**config.mk**
```make
export PLATFORM = asap7
export DESIGN_NAME = drive_sequencer
export DESIGN_NICKNAME = d
export VERILOG_FILES = /design/src/rtl/drive_sequencer_pkg.sv /design/src/rtl/drive_sequencer_seq_timer.sv /design/src/rtl/drive_sequencer.sv
export SDC_FILE = /design/constraint.sdc
export NUM_CORES = 1
export LEC_CHECK = 0
export ABC_AREA = 0
export ABC_CLOCK_PERIOD_IN_PS = 560
export BUFFER_PORTS_ARGS = -buffer_cell BUFx3_ASAP7_75t_R
export CORE_MARGIN = 3
export CORE_UTILIZATION = 34
export CORNER = TC
export DETAILED_ROUTE_END_ITERATION = 7
export SETUP_SLACK_MARGIN = 40.0
export SYNTH_ARGS = -nofsm -noshare
export SYNTH_HDL_FRONTEND = slang
export SYNTH_HIERARCHICAL = 1
export SYNTH_MINIMUM_KEEP_SIZE = 0
export SYNTH_SLANG_ARGS = --single-unit
```
**constraint.sdc**
```tcl
# times in ps, capacitances in fF
create_clock -name clk -period 560 [get_ports clk]
set_clock_uncertainty 15 [all_clocks]
set_input_delay 84 -clock clk [delete_from_list [all_inputs] [get_ports clk]]
set_output_delay 84 -clock clk [all_outputs]
set_load 0.5 [all_outputs]
```
**src/rtl/drive_sequencer_pkg.sv**
```systemverilog
// ============================================================================
// drive_sequencer_pkg : shared state, nav_cmd, motor and LED encodings
// Rev 1.0
// ============================================================================
`default_nettype none

package drive_sequencer_pkg;

  typedef enum logic [2:0] {
    ST_DRIVE   = 3'd0,
    ST_BRAKE   = 3'd1,
    ST_REVERSE = 3'd2,
    ST_TURN    = 3'd3,
    ST_FAULT   = 3'd4
  } state_e;

  localparam logic [1:0] NAV_STOP  = 2'b00;
  localparam logic [1:0] NAV_FWD   = 2'b01;
  localparam logic [1:0] NAV_LEFT  = 2'b10;
  localparam logic [1:0] NAV_RIGHT = 2'b11;

  // Motor word is {l_en, l_dir, r_en, r_dir}
  localparam logic [3:0] MOT_STOP  = 4'b0000;
  localparam logic [3:0] MOT_FWD   = 4'b1111;
  localparam logic [3:0] MOT_LEFT  = 4'b1011;
  localparam logic [3:0] MOT_RIGHT = 4'b1110;
  localparam logic [3:0] MOT_REV   = 4'b1010;

  localparam logic [2:0] LED_DRIVE  = 3'b001;
  localparam logic [2:0] LED_ESCAPE = 3'b010;
  localparam logic [2:0] LED_FAULT  = 3'b100;

  function automatic logic [3:0] nav_to_motor(input logic [1:0] nav);
    logic [3:0] m;
    case (nav)
      NAV_FWD:   m = MOT_FWD;
      NAV_LEFT:  m = MOT_LEFT;
      NAV_RIGHT: m = MOT_RIGHT;
      default:   m = MOT_STOP;
    endcase
    return m;
  endfunction

endpackage

`default_nettype wire

```
**src/rtl/drive_sequencer_seq_timer.sv**
```systemverilog
// ============================================================================
// seq_timer : loadable down-counter, done when the count reaches zero
// Rev 1.0
// ============================================================================
`default_nettype none

module seq_timer #(
  parameter int CNT_W = 26
) (
  input  logic             clk,
  input  logic             rst,
  input  logic             load,
  input  logic [CNT_W-1:0] load_val,
  output logic             done
);

  logic [CNT_W-1:0] count_q;
  logic [CNT_W-1:0] count_d;

  always_comb begin
    count_d = count_q;
    if (load) begin
      count_d = load_val;
    end else if (count_q != '0) begin
      count_d = count_q - 1'b1;
    end
  end

  always_ff @(posedge clk or posedge rst) begin
    if (rst) begin
      count_q <= '0;
    end else begin
      count_q <= count_d;
    end
  end

  assign done = (count_q == '0);

endmodule

`default_nettype wire

```
**src/rtl/drive_sequencer.sv**
```systemverilog
// ============================================================================
// drive_sequencer : passes nav commands to the motors, runs a timed
// brake/reverse/turn escape on collision and latches FAULT on repeated failure
// Rev 1.0
// ============================================================================
`default_nettype none

module drive_sequencer
  import drive_sequencer_pkg::*;
#(
  parameter int BRAKE_CYC = 5_000_000,
  parameter int REV_CYC   = 25_000_000,
  parameter int TURN_CYC  = 20_000_000,
  parameter int MAX_RETRY = 3,
  parameter int CNT_W     = 26
) (
  input  logic       clk,
  input  logic       rst,
  input  logic       col_detect,
  input  logic [1:0] nav_cmd,
  output logic       motor_l_en,
  output logic       motor_l_dir,
  output logic       motor_r_en,
  output logic       motor_r_dir,
  output logic       busy,
  output logic       fault,
  output logic [2:0] state_led
);

  localparam logic [CNT_W-1:0] BRAKE_LD = CNT_W'(BRAKE_CYC - 1);
  localparam logic [CNT_W-1:0] REV_LD   = CNT_W'(REV_CYC - 1);
  localparam logic [CNT_W-1:0] TURN_LD  = CNT_W'(TURN_CYC - 1);
  localparam logic [2:0]       RETRY_MAX = 3'(MAX_RETRY);

  state_e           state_q, state_d;
  logic [2:0]       retry_q, retry_d;
  logic [3:0]       motor_q, motor_d;
  logic             busy_q, busy_d;
  logic             fault_q, fault_d;
  logic [2:0]       led_q, led_d;

  logic             tmr_load;
  logic [CNT_W-1:0] tmr_load_val;
  logic             tmr_done;

  seq_timer #(
    .CNT_W (CNT_W)
  ) u_timer (
    .clk      (clk),
    .rst      (rst),
    .load     (tmr_load),
    .load_val (tmr_load_val),
    .done     (tmr_done)
  );

  // Next-state and retry bookkeeping
  always_comb begin
    state_d = state_q;
    retry_d = retry_q;
    case (state_q)
      ST_DRIVE: begin
        if (col_detect) state_d = ST_BRAKE;
      end
      ST_BRAKE: begin
        if (tmr_done) state_d = ST_REVERSE;
      end
      ST_REVERSE: begin
        if (tmr_done) state_d = ST_TURN;
      end
      ST_TURN: begin
        if (tmr_done) begin
          if (!col_detect) begin
            state_d = ST_DRIVE;
            retry_d = '0;
          end else if (retry_q < RETRY_MAX) begin
            state_d = ST_BRAKE;
            retry_d = (retry_q == 3'b111) ? retry_q : retry_q + 3'd1;
          end else begin
            state_d = ST_FAULT;
          end
        end
      end
      ST_FAULT: begin
        if (!col_detect && nav_cmd == NAV_STOP) begin
          state_d = ST_DRIVE;
          retry_d = '0;
        end
      end
      default: state_d = ST_FAULT;
    endcase
  end

  // Every state entry reloads the timer, so it can never underflow mid-phase
  always_comb begin
    tmr_load     = (state_d != state_q);
    tmr_load_val = '0;
    case (state_d)
      ST_BRAKE:   tmr_load_val = BRAKE_LD;
      ST_REVERSE: tmr_load_val = REV_LD;
      ST_TURN:    tmr_load_val = TURN_LD;
      default:    tmr_load_val = '0;
    endcase
  end

  // Outputs decoded from the next state so they register alongside it
  always_comb begin
    motor_d = MOT_STOP;
    busy_d  = 1'b1;
    fault_d = 1'b0;
    led_d   = LED_ESCAPE;
    case (state_d)
      ST_DRIVE: begin
        motor_d = nav_to_motor(nav_cmd);
        busy_d  = 1'b0;
        led_d   = LED_DRIVE;
      end
      ST_BRAKE:   motor_d = MOT_STOP;
      ST_REVERSE: motor_d = MOT_REV;
      ST_TURN:    motor_d = MOT_RIGHT;
      default: begin
        motor_d = MOT_STOP;
        fault_d = 1'b1;
        led_d   = LED_FAULT;
      end
    endcase
  end

  always_ff @(posedge clk or posedge rst) begin
    if (rst) begin
      state_q <= ST_DRIVE;
      retry_q <= '0;
      motor_q <= MOT_STOP;
      busy_q  <= 1'b0;
      fault_q <= 1'b0;
      led_q   <= LED_DRIVE;
    end else begin
      state_q <= state_d;
      retry_q <= retry_d;
      motor_q <= motor_d;
      busy_q  <= busy_d;
      fault_q <= fault_d;
      led_q   <= led_d;
    end
  end

  assign {motor_l_en, motor_l_dir, motor_r_en, motor_r_dir} = motor_q;
  assign busy      = busy_q;
  assign fault     = fault_q;
  assign state_led = led_q;

endmodule

`default_nettype wire

```
After elaboration in Yosys (flattened, before gate mapping):

Cells that the tools add are included.

* register bits after elaboration: 41
* logic and storage cells: 60
* input bits: 5
* output and inout port bits: 9

* reduce and logical (&&, ||, !) cells: 12
* equality and inequality tests: 16
* $add $sub $neg: 2
* order comparisons: 1
* multiplexer cells: 22

Operator list (count)
* $pmux W25 S3: 1
* $mux W26: 2
* $mux W3: 12
* $logic_not A26 Y1: 1
* $reduce_bool A26 Y1: 1
* $sub A26 B1 Y26 const B: 1
* $pmux W4 S3: 2
* $pmux W3 S5: 1
* $eq A3 B2 Y1 const B: 4
* $pmux W3 S2: 2
* $eq A3 B1 Y1 const B: 2
* $eq A3 B3 Y1 const B: 2
* $logic_not A3 Y1: 2
* $ne A3 B3 Y1 const B: 2
* $reduce_and A5 Y1: 1
* $eq A2 B2 Y1 const B: 2
* $ne A2 B2 Y1 const B: 2
* $reduce_bool A2 Y1: 2
* $reduce_or A4 Y1: 1
* $add A3 B1 Y3 const B: 1
* $lt A3 B2 Y1 const B: 1
* $ne A3 B3 Y1: 1
* $reduce_or A3 Y1: 1
* $eq A2 B1 Y1 const B: 1
* 4 further kinds: 5

Depth between registers and ports, before layout:

Gate-level depths: netlist (run 1).

* word-level depth: 8
* gate-level depth with buffers: 14
* depth with buffers taken out: 12

By module:

Netlist (run 1), hierarchy kept.

By module, submodules not included
* seq_timer: area each 24.699 µm², sequential area each 9.856 µm², instances 1, cells each 156
* drive_sequencer: area each 12.378 µm², sequential area each 4.549 µm², instances 1, cells each 97

Least setup slack after synthesis (run 1):

OpenSTA, ideal clock, no wires.

* path type: reg-to-reg
* start: register u_timer.count_q[0]
* end: register u_timer.count_q[17]
* library setup time: 19.8 ps
* period minus slack after synthesis: 467.8 ps
* path slack: 92.2 ps
* data required time: 525.2 ps
* data arrival time: 433.0 ps
* buffers on the path: 1
* cell stages (with the launch flop): 13
* path through: DFFASRHQNx1 > AND4x2 > AND2x2 > AND3x4 > AND2x2 > AND3x1 > NOR3x1 > INVx2 > OA31x2 > INVx1 > BUFx2 > NAND2x1 > OA211x2

* word-level cells in the longest chain between the ends: 5
* elaborated cells between the ends (all ways): 11
* classes of those cells: add/sub (1); eq/ne (1); mux (6); reduce/logical (3)

Ends and longest elaborated chain
* start, declared: line drive_sequencer_seq_timer.sv:17 `logic [CNT_W-1:0] count_q;`
* start signal, assigned: line drive_sequencer_seq_timer.sv:33 `count_q <= count_d;`
* $logic_not A26 Y1 (*): line drive_sequencer_seq_timer.sv:37 `assign done = (count_q == '0);`
* net tmr_done: line drive_sequencer.sv:44 `logic tmr_done;`
* $mux W3, on equally long branches: line drive_sequencer.sv:71, drive_sequencer.sv:65, drive_sequencer.sv:68
* $pmux W3 S5 (*): line drive_sequencer.sv:60 `case (state_q)`
* net state_d[0]: line drive_sequencer.sv:35 `state_e state_q, state_d;`
* $ne A3 B3 Y1 (*): line drive_sequencer.sv:95 `tmr_load = (state_d != state_q);`
* net tmr_load: line drive_sequencer.sv:42 `logic tmr_load;`
* $mux W26 / $reduce_bool A2 Y1 (equally long branches)

The timed path passes the listed nets; every way through them passes the cells marked *. The select of a mux whose other input is x is not followed.
A chain may end at the register's enable or synchronous reset.

Final worst setup path (run 1):

* start: register u_timer.count_q[17]
* end: register u_timer.count_q[22]

Same word-level chain as after synthesis.

==> metrics.cfg, run 1 <==
[timing]
setup_viol = 0
rsz0062_at_grt = false
finalSetupTns_ps = 0
slew_headroom_pct = 31.2
final.setup.worst_slack_ps = 67.9
fin_crit_sh_pct = 87.9
min_period_ps = 492
tightestPinTransition_ps = 220
max_freq_ghz = 2.03
hold_viol = 0
hold_ws_ps = 32.3
slew_viol_final = 0

[min_path]
hold_path.class = input port to asynchronous set/reset pin

[routing]
via_count = 2486
wl_m3_um = 361
routed.top_layer = M5
routed_via_density = 6.56
wl_m2_um = 279
drc = 0
first_iter_violations = 71
firstDrtPassIters = 2
avgRoutedWirePerCell_um = 1.86
m4_length_um = 42
ant_nets = 0
routed_wl_um = 705

[floorplan]
start_util_pct = 35.8
die_h_um = 16.4
die_w_um = 16.4
ios = 14
fp-row-count = 37
die-area_um2 = 270
coreArea_um2 = 104

[cells_and_area]
fin_util_pct = 40.7
instances_no_fill = 379
seq_area_um2 = 14.4
stdcell_area_um2 = 42.2
multi_input_area_um2 = 20.6
n_antenna_cell = 0
drive_above_1_share_pct = 37.4
nFillCells = 530
nets = 309
area_growth_pct = 13.7

[grt]
grt_pass1_wl_um = 1110
grt_pass1_vias = 2202
grt_max_degree = 31
grt_use_total_pct = 3.16
grt-ovfl-total = 0

[worst_setup_path]
critical_path.cell_chain = AND5x1 > AND3x1 > AND3x4 > AND2x2 > AND3x1 > NOR3x1 > INVx2 > OA31x2 > INVx1 > BUFx3 > OR2x2 > OA211x2
r2r-end = u_timer/count_q[22]
crit_path_frequent_cell = AND3x1
r2r_slack_ps = 68
cp.arrival_ps = 528
required_ps = 596
path_buf_inv = 3
critical_path.top_delay_family = simple AND/OR/NAND/NOR gates
crit_fanout = 9
cp-end-kind = flip-flop
worstReg2RegStart = u_timer/count_q[17]
critical-path-max-stage-delay_ps = 82
worst_path_max_delay_cell = DFFASRHQNx1
start_kind = flip-flop
r2r_cells = 12
path_class = flip-flop to flip-flop

[yosys]
synth-seq-cells = 38
synth_xor_area_share_pct = 7.83
synth.avg_cell_area_um2 = 0.147
synthAdderAreaFrac_pct = 0
synth_cell_type_count = 40
postSynthCellCount = 253
yosys_warnings = 33
ys_seq_area_share_pct = 38.9
synth-compound-area-share_pct = 19.5
async_flop_share_pct = 100
synth_ff_type = DFFASRHQNx1
synth_comb_area_leader = simple AND/OR/NAND/NOR gates
syn-cell-area_um2 = 37.1
synth-simple-area-share_pct = 28.1

[pwr]
powerDensity_mw_per_mm2 = 10300
power.total_mw = 0.433
leakagePower_nw = 28.2
ir_drop_mv = 4.87

[cts]
cts_tree = built
clkSlewWorstSetupHoldPaths_ps = 37
clkLatencyLatePin_ps = 54
clockBufferDepth = 2
root_buffer = BUFx2
cts_max_level = 2
post-cts-setup-buffer-count = 0
cts_buffers = 5
post_cts_resize_count = 0
cts-hold-fix-buffers = 0
clock_sinks = 38

[placed_design]
dp_cells = 371
routabilityCongestion = 0.531
dp_hpwl_um = 518
portBuffers = 13
place_ws_ps = 74.0
place_area_um2 = 41.3

[status]
outcome = complete, no violations

[job]
maxCapViolCount = 0

[area by class of cell]
cell class	instances	area share, %
Multi-Input combinational cell	179	48.8
Sequential cell	38	34.2
Tap cell	74	5.12
Tie cell	44	4.57
Timing Repair Buffer	15	3.11
Inverter	21	2.25
Clock buffer	7	1.76
Clock inverter	1	0.208
[cell families (layout without fill, tap and decap cells)]
| logic type | after synthesis | in the layout |
|---|---|---|
| xor+xnor | 18 | 18 |
| simple gates | 99 | 99 |
| compound gates | 62 | 62 |
| buf+inv | 33 | 44 |
| flops | 38 | 38 |
| other cells | 3 | 44 |
[cell usage in the layout, fill, tap and decap left out, types with 2 or more instances in the layout]
cell type and instances:
DFFASRHQNx1 38, OR3x1 2, BUFx2 5, TIEHIx1 38, TIELOx1 6, NOR2x1 5, NAND2x1 11, INVx1 19
AND2x2 20, OA211x2 16, OA31x2 2, AND4x2 10, AO21x1 16, OR2x2 12, AND4x1 10, XNOR2x2 15
AND3x1 13, NAND3x1 2, AO32x1 2, OA21x2 3, XOR2x2 2, INVx2 2, AND5x2 2, AO22x1 11
AND5x1 3, AOI21x1 7, NOR3x1 2, BUFx3 15, OAI21x1 2
[Yosys cell counts, types with 3 or more instances]
library cell  number  area (um^2)
AND4x1            10         1.02
BUFx2             10        0.729
DFFASRHQNx1       38         14.4
NAND2x1           11        0.962
OR2x2             12         1.05
INVx1             19        0.831
OA211x2           16         1.87
OA21x2             3        0.306
NOR2x1             5        0.437
AO22x1            11         1.44
AND3x1            13         1.14
AND4x2            10         1.17
XNOR2x2           15         2.41
AOI21x1            7        0.816
AND5x1             3        0.350
AO21x1            16         1.40
AND2x2            20         1.75
[how the worst max path moves through the flow]
| stage | cells after the start | startpoint | endpoint | slack (ps) |
|---|---|---|---|---|
| after floorplan | 12 | u_timer/count_q[0] | u_timer/count_q[17] | 92 |
| after CTS | 12 | u_timer/count_q[17] | u_timer/count_q[22] | 69 |
| final | 12 | u_timer/count_q[17] | u_timer/count_q[22] | 68 |
| after global routing | 11 | u_timer/count_q[17] | u_timer/count_q[24] | 51 |
| after global placement | 12 | u_timer/count_q[17] | u_timer/count_q[19] | 77 |
| after detailed placement | 12 | u_timer/count_q[17] | u_timer/count_q[22] | 74 |
[registers in the layout, summed over array words and instances, names as in the netlist]
| register | count |
|---|---|
| state_q | 2 |
| retry_q | 3 |
| state_led | 2 |
| motor_q | 3 |
| busy | 1 |
| u_timer/count_q | 26 |
| fault | 1 |
[where the power goes]
| part | leakage [nW] | internal, mW | switching, mW |
|---|---|---|---|
| Sequential | 6.26 | 0.117 | 0.0423 |
| Combinational | 20.9 | 0.121 | 0.102 |
| Clock | 0.989 | 0.0234 | 0.0276 |
[metal layers]
layer  global-route usage [%]  up-vias
M3                       6.46       88
M6                          0        0
M7                          0        -
M2                       6.97     1424
M4                      0.890       17
M1                          -      957
M5                      0.948        0
(Power assumes the default switching activity.)
==> inputs of run 2 (changes only) <==
--- a/config.mk
+++ b/config.mk
@@ -6,7 +6,7 @@
 export NUM_CORES = 1
 export LEC_CHECK = 0
 export ABC_AREA = 0
-export ABC_CLOCK_PERIOD_IN_PS = 560
+export ABC_CLOCK_PERIOD_IN_PS = 630
 export BUFFER_PORTS_ARGS = -buffer_cell BUFx3_ASAP7_75t_R
 export CORE_MARGIN = 3
 export CORE_UTILIZATION = 34
==> constraint.sdc (replaced) <==
# times in ps, capacitances in fF
create_clock -name clk -period 630 [get_ports clk]
set_clock_uncertainty 15 [all_clocks]
set_input_delay 94.5 -clock clk [delete_from_list [all_inputs] [get_ports clk]]
set_output_delay 94.5 -clock clk [all_outputs]
set_load 0.5 [all_outputs]
==> run 2 against run 1 <==
Combinational power fell by 11%. Non-clock buffer count down 1. First-iteration DRC count decreased by 5.6%. Sequential power decreased by 11%. Flip-flop and latch count unchanged. Fmax down 4.1%. Register-to-register slack gained 49 ps. Utilization decreased by 0.30 points. Critical path type unchanged. Largest cell class unchanged. Largest power group unchanged.
==> metrics.cfg, run 2 (synthesized netlist as in run 1, its figures left out) <==
[status]
outcome = complete, no violations

[cts]
clkSlewWorstSetupHoldPaths_ps = 41
cts_tree = built
clkLatencyLatePin_ps = 56
clock_sinks = 38
cts_max_level = 2
post_cts_resize_count = 0
cts_buffers = 5
cts-hold-fix-buffers = 0
root_buffer = BUFx2
post-cts-setup-buffer-count = 0
clockBufferDepth = 2

[routing]
first_iter_violations = 67
via_count = 2502
avgRoutedWirePerCell_um = 1.88
routed_via_density = 6.62
routed_wl_um = 711
ant_nets = 0
firstDrtPassIters = 3
drc = 0

[cells_and_area]
nFillCells = 524
nets = 308
largest_reg_flops = 26
mostFrequentLayoutCells = 38 x DFFASRHQNx1, 38 x TIEHIx1, 20 x AND2x2
drive_above_1_share_pct = 37.2
area_growth_pct = 12.9
reg_top3 = u_timer/count_q: 26 flops, motor_q: 3 flops, retry_q: 3 flops
multi_input_area_um2 = 20.6
top_register = u_timer/count_q
stdcell_area_um2 = 41.8
seq_area_um2 = 14.4
n_antenna_cell = 0

[grt]
grt_pass1_vias = 2247
grt_max_degree = 31
grt_pass1_wl_um = 1160
grt-ovfl-total = 0
grt_use_total_pct = 3.26

[floorplan]
fp-row-count = 37
coreArea_um2 = 104
die_h_um = 16.4
die-area_um2 = 270
start_util_pct = 35.8
die_w_um = 16.4
ios = 14

[timing]
slew_headroom_pct = 26.3
fin_crit_sh_pct = 81.5
min_period_ps = 513
setup_viol = 0
hold_ws_ps = 40.1
slew_viol_final = 0
finalSetupTns_ps = 0
final.setup.worst_slack_ps = 117
tightestPinTransition_ps = 236
rsz0062_at_grt = false
hold_viol = 0
max_freq_ghz = 1.95

[placed_design]
place_ws_ps = 124
dp_hpwl_um = 522
portBuffers = 13
place_area_um2 = 41.2
routabilityCongestion = 0.523

[worst_setup_path]
cp.arrival_ps = 535
crit_fanout = 17
r2r_cells = 11
start_kind = flip-flop
path_class = flip-flop to flip-flop
required_ps = 652
cp-end-kind = flip-flop

[pwr]
power.total_mw = 0.376
ir_drop_mv = 2.99
powerDensity_mw_per_mm2 = 8980
leakagePower_nw = 27.7

[job]
maxCapViolCount = 0

[min_path]
hold_path.class = input port to asynchronous set/reset pin

[run 2: cell count changes in the layout (fill, tap and decap cells not counted)]
cell	delta
INVx5	+1
BUFx3	-1
INVx3	+2
BUFx8	-1
INVx4	-1
BUFx10	-1
[run 2: layer usage]
layer  routed length (um)  track usage, %  vias up
M1                      -               -      956
M2                    289            7.76     1432
M3                    351            6.15       96
M4                     52            1.01       18
M5                     18           0.919        0
M6                      0               0        0
M7                      0               0        -
[run 2: worst paths after layout]
check	start	end	slack, ps
setup / recovery	u_timer/count_q[0]	u_timer/count_q[24]	117
hold / removal	rst	fault	40
setup reg to reg	u_timer/count_q[0]	u_timer/count_q[24]	117
hold reg to reg	retry_q[0]	retry_q[0]	50
max in group asynchronous	rst	u_timer/count_q[24]	478
min in group clk	retry_q[0]	retry_q[0]	50
[run 2: layout make-up]
| class | count | area share (%) |
|---|---|---|
| sequential | 38 | 34.4 |
| tie | 44 | 4.60 |
| tap | 74 | 5.16 |
| clock buffer | 5 | 0.871 |
| timing repair buffer | 14 | 2.93 |
| multi-input combinational | 179 | 49.2 |
| inverter | 21 | 2.26 |
| clock inverter | 3 | 0.592 |
[run 2: critical path: stages (launching register included)]
cell and delay, ps:
DFFASRHQNx1 88, AND4x2 60, AND2x2 34, AND3x4 35
AND2x2 26, AND3x1 28, NOR3x1 26, INVx2 15
OA31x2 29, INVx1 44, NAND2x1 53, OA211x2 37
[run 2: through the flow]
step / util [%] / instances
after floorplan: - / 294
after global placement: 39.8 / 370
after detailed placement: 39.8 / 370
after CTS: 40.4 / 378
after global routing: 40.4 / 378
final: 40.4 / 378
[run 2: where the power goes]
group	leakage [nW]	switching [mW]	internal (mW)
Combinational	20.8	0.0915	0.106
Clock	0.622	0.0266	0.0105
Sequential	6.26	0.0377	0.104
Total	27.7	0.156	0.220
==> inputs of run 3 (changes only) <==
--- a/config.mk
+++ b/config.mk
@@ -6,7 +6,7 @@
 export NUM_CORES = 1
 export LEC_CHECK = 0
 export ABC_AREA = 0
-export ABC_CLOCK_PERIOD_IN_PS = 630
+export ABC_CLOCK_PERIOD_IN_PS = 430
 export BUFFER_PORTS_ARGS = -buffer_cell BUFx3_ASAP7_75t_R
 export CORE_MARGIN = 3
 export CORE_UTILIZATION = 34
==> constraint.sdc (replaced) <==
# times in ps, capacitances in fF
create_clock -name clk -period 430 [get_ports clk]
set_clock_uncertainty 15 [all_clocks]
set_input_delay 64.5 -clock clk [delete_from_list [all_inputs] [get_ports clk]]
set_output_delay 64.5 -clock clk [all_outputs]
set_load 0.5 [all_outputs]
==> run 3 against run 2 <==
Clock-buffer cell count increased by 2. Die area is the same. Via count increased by 4.7%. Fmax increased by 23%. Sequential power grew 33%. Combinational power rose by 120%. Clock power increased by 30%. Global-route usage is 0.061 points higher. Setup slack worse by 100 ps. Utilization up 4.7 points. Highest routed layer unchanged.
==> metrics.cfg, run 3 (synthesized netlist as in run 1, its figures left out) <==
[cells_and_area]
reg_top3 = u_timer/count_q: 26 flops, motor_q: 3 flops, retry_q: 3 flops
top_register = u_timer/count_q
multi_input_area_um2 = 21.5
fin_util_pct = 45.1
nFillCells = 533
nets = 348
mostFrequentLayoutCells = 45 x BUFx3, 38 x DFFASRHQNx1, 38 x TIEHIx1
final_common_cell = BUFx3
stdcell_area_um2 = 46.7
drive_above_1_share_pct = 46.6
seq_area_um2 = 14.4
largest_reg_flops = 26
area_growth_pct = 26.1
n_antenna_cell = 0

[routing]
avgRoutedWirePerCell_um = 1.77
first_iter_violations = 53
routed_wl_um = 740
firstDrtPassIters = 4
ant_nets = 0
via_count = 2619
routed_via_density = 6.28
drc = 0

[worst_setup_path]
cp.arrival_ps = 438
cp-end-kind = flip-flop
r2r-end = u_timer/count_q[24]
r2r_cells = 11
r2r_slack_ps = 14
path_class = flip-flop to flip-flop
required_ps = 451
crit_fanout = 6
start_kind = flip-flop
worstReg2RegStart = u_timer/count_q[8]

[cts]
root_buffer = BUFx2
cts_max_level = 2
cts_buffers = 5
clkSlewWorstSetupHoldPaths_ps = 34
clock_sinks = 38
clkLatencyLatePin_ps = 53
cts_tree = built
clockBufferDepth = 2

[status]
outcome = complete, no violations

[timing]
fin_crit_sh_pct = 96.8
final.setup.worst_slack_ps = 13.7
setup_viol = 0
slew_headroom_pct = 31.8
finalSetupTns_ps = 0
slew_viol_final = 0
hold_viol = 0
rsz0062_at_grt = true
max_freq_ghz = 2.40
tightestPinTransition_ps = 218
min_period_ps = 416

[pwr]
combinationalPowerShare_pct = 64.4
power.total_mw = 0.663
leakagePower_nw = 34.9
clkPwrFrac_pct = 7.2
p_sw_mw = 0.252
internal-power_mw = 0.412
ir_drop_mv = 4.11
seq_power_share_pct = 28.3
switching_share_pct = 38.0
powerDensity_mw_per_mm2 = 14200

[floorplan]
die-area_um2 = 270
fp-row-count = 37
start_util_pct = 35.8
coreArea_um2 = 104
die_h_um = 16.4
ios = 14
die_w_um = 16.4

[placed_design]
portBuffers = 13
place_ws_ps = -6.60
dp_hpwl_um = 553
routabilityCongestion = 0.567
place_area_um2 = 44.0

[grt]
top_usage_layer = M2
grt_use_total_pct = 3.32
grt-ovfl-total = 0
grt_max_degree = 27
grt_pass1_wl_um = 1180
use_m3_pct = 6.93
grt_pass1_vias = 2410
m4_usage_pct = 1.27
grt_util_m2_pct = 7.19

[job]
maxCapViolCount = 0

[min_path]
hold_path.class = input port to asynchronous set/reset pin

run 3: worst max-delay path, cell delays in order (launching register included):
cell and delay, ps:
DFFASRHQNx1 70, AND5x2 45, AND4x1 34, AND3x4 32, AND2x4 22, AND3x1 28
NOR3x1 18, INVx2 13, OA31x2 45, BUFx6f 28, AO22x1 23, OA211x2 26
run 3: per-layer routing:
layer,share of wire (%),wire (um)
M2,39,291
M3,52,385
M4,6.5,48
M5,1.9,14
M6,0,0
M7,0,0
run 3: stage by stage:
step,std cells,hold WS [ps]
floorplan,294,48.3
CTS,415,13.4
detailed placement,395,53.1
finish,417,15.4
global placement,395,52.2
global route,417,15.4
run 3: repair_timing:
action / in CTS / in global routing
setup endpoints to repair: 26 / 26
pin swaps: 5 / 2
hold buffers: 0 / 0
setup buffers: 12 / 2
gates resized for setup: 18 / 3
gates cloned: 1 / 0
run 3: power groups by stage:
stage / registers [mW] / logic (mW) / clock network (mW)
final: 0.188 / 0.427 / 0.0481
after global routing: 0.191 / 0.446 / 0.0527
after CTS: 0.188 / 0.417 / 0.0496
after detailed placement: 0.191 / 0.369 / 0
after global placement: 0.190 / 0.367 / 0
after floorplan: 0.197 / 0.279 / 0
run 3: area by class of cell:
class | instances | share of cell area (%)
multi-input cells | 179 | 45.9
flip-flops and latches | 38 | 30.8
repair buffers | 53 | 11.1
well taps | 74 | 4.62
tie cells | 44 | 4.12
inverters | 21 | 2.15
clock buffers | 7 | 1.09
repair inverters | 1 | 0.156
run 3: worst max path at each step:
stage	from	end	slack (ps)
6_report	u_timer/count_q[8]	u_timer/count_q[24]	14
5_1_grt	u_timer/count_q[11]	u_timer/count_q[7]	2
4_1_cts	u_timer/count_q[12]	u_timer/count_q[24]	15
3_5_place_dp	u_timer/count_q[20]	u_timer/count_q[15]	-7
3_3_place_gp	u_timer/count_q[20]	u_timer/count_q[15]	2
2_1_floorplan	u_timer/count_q[0]	u_timer/count_q[2]	3
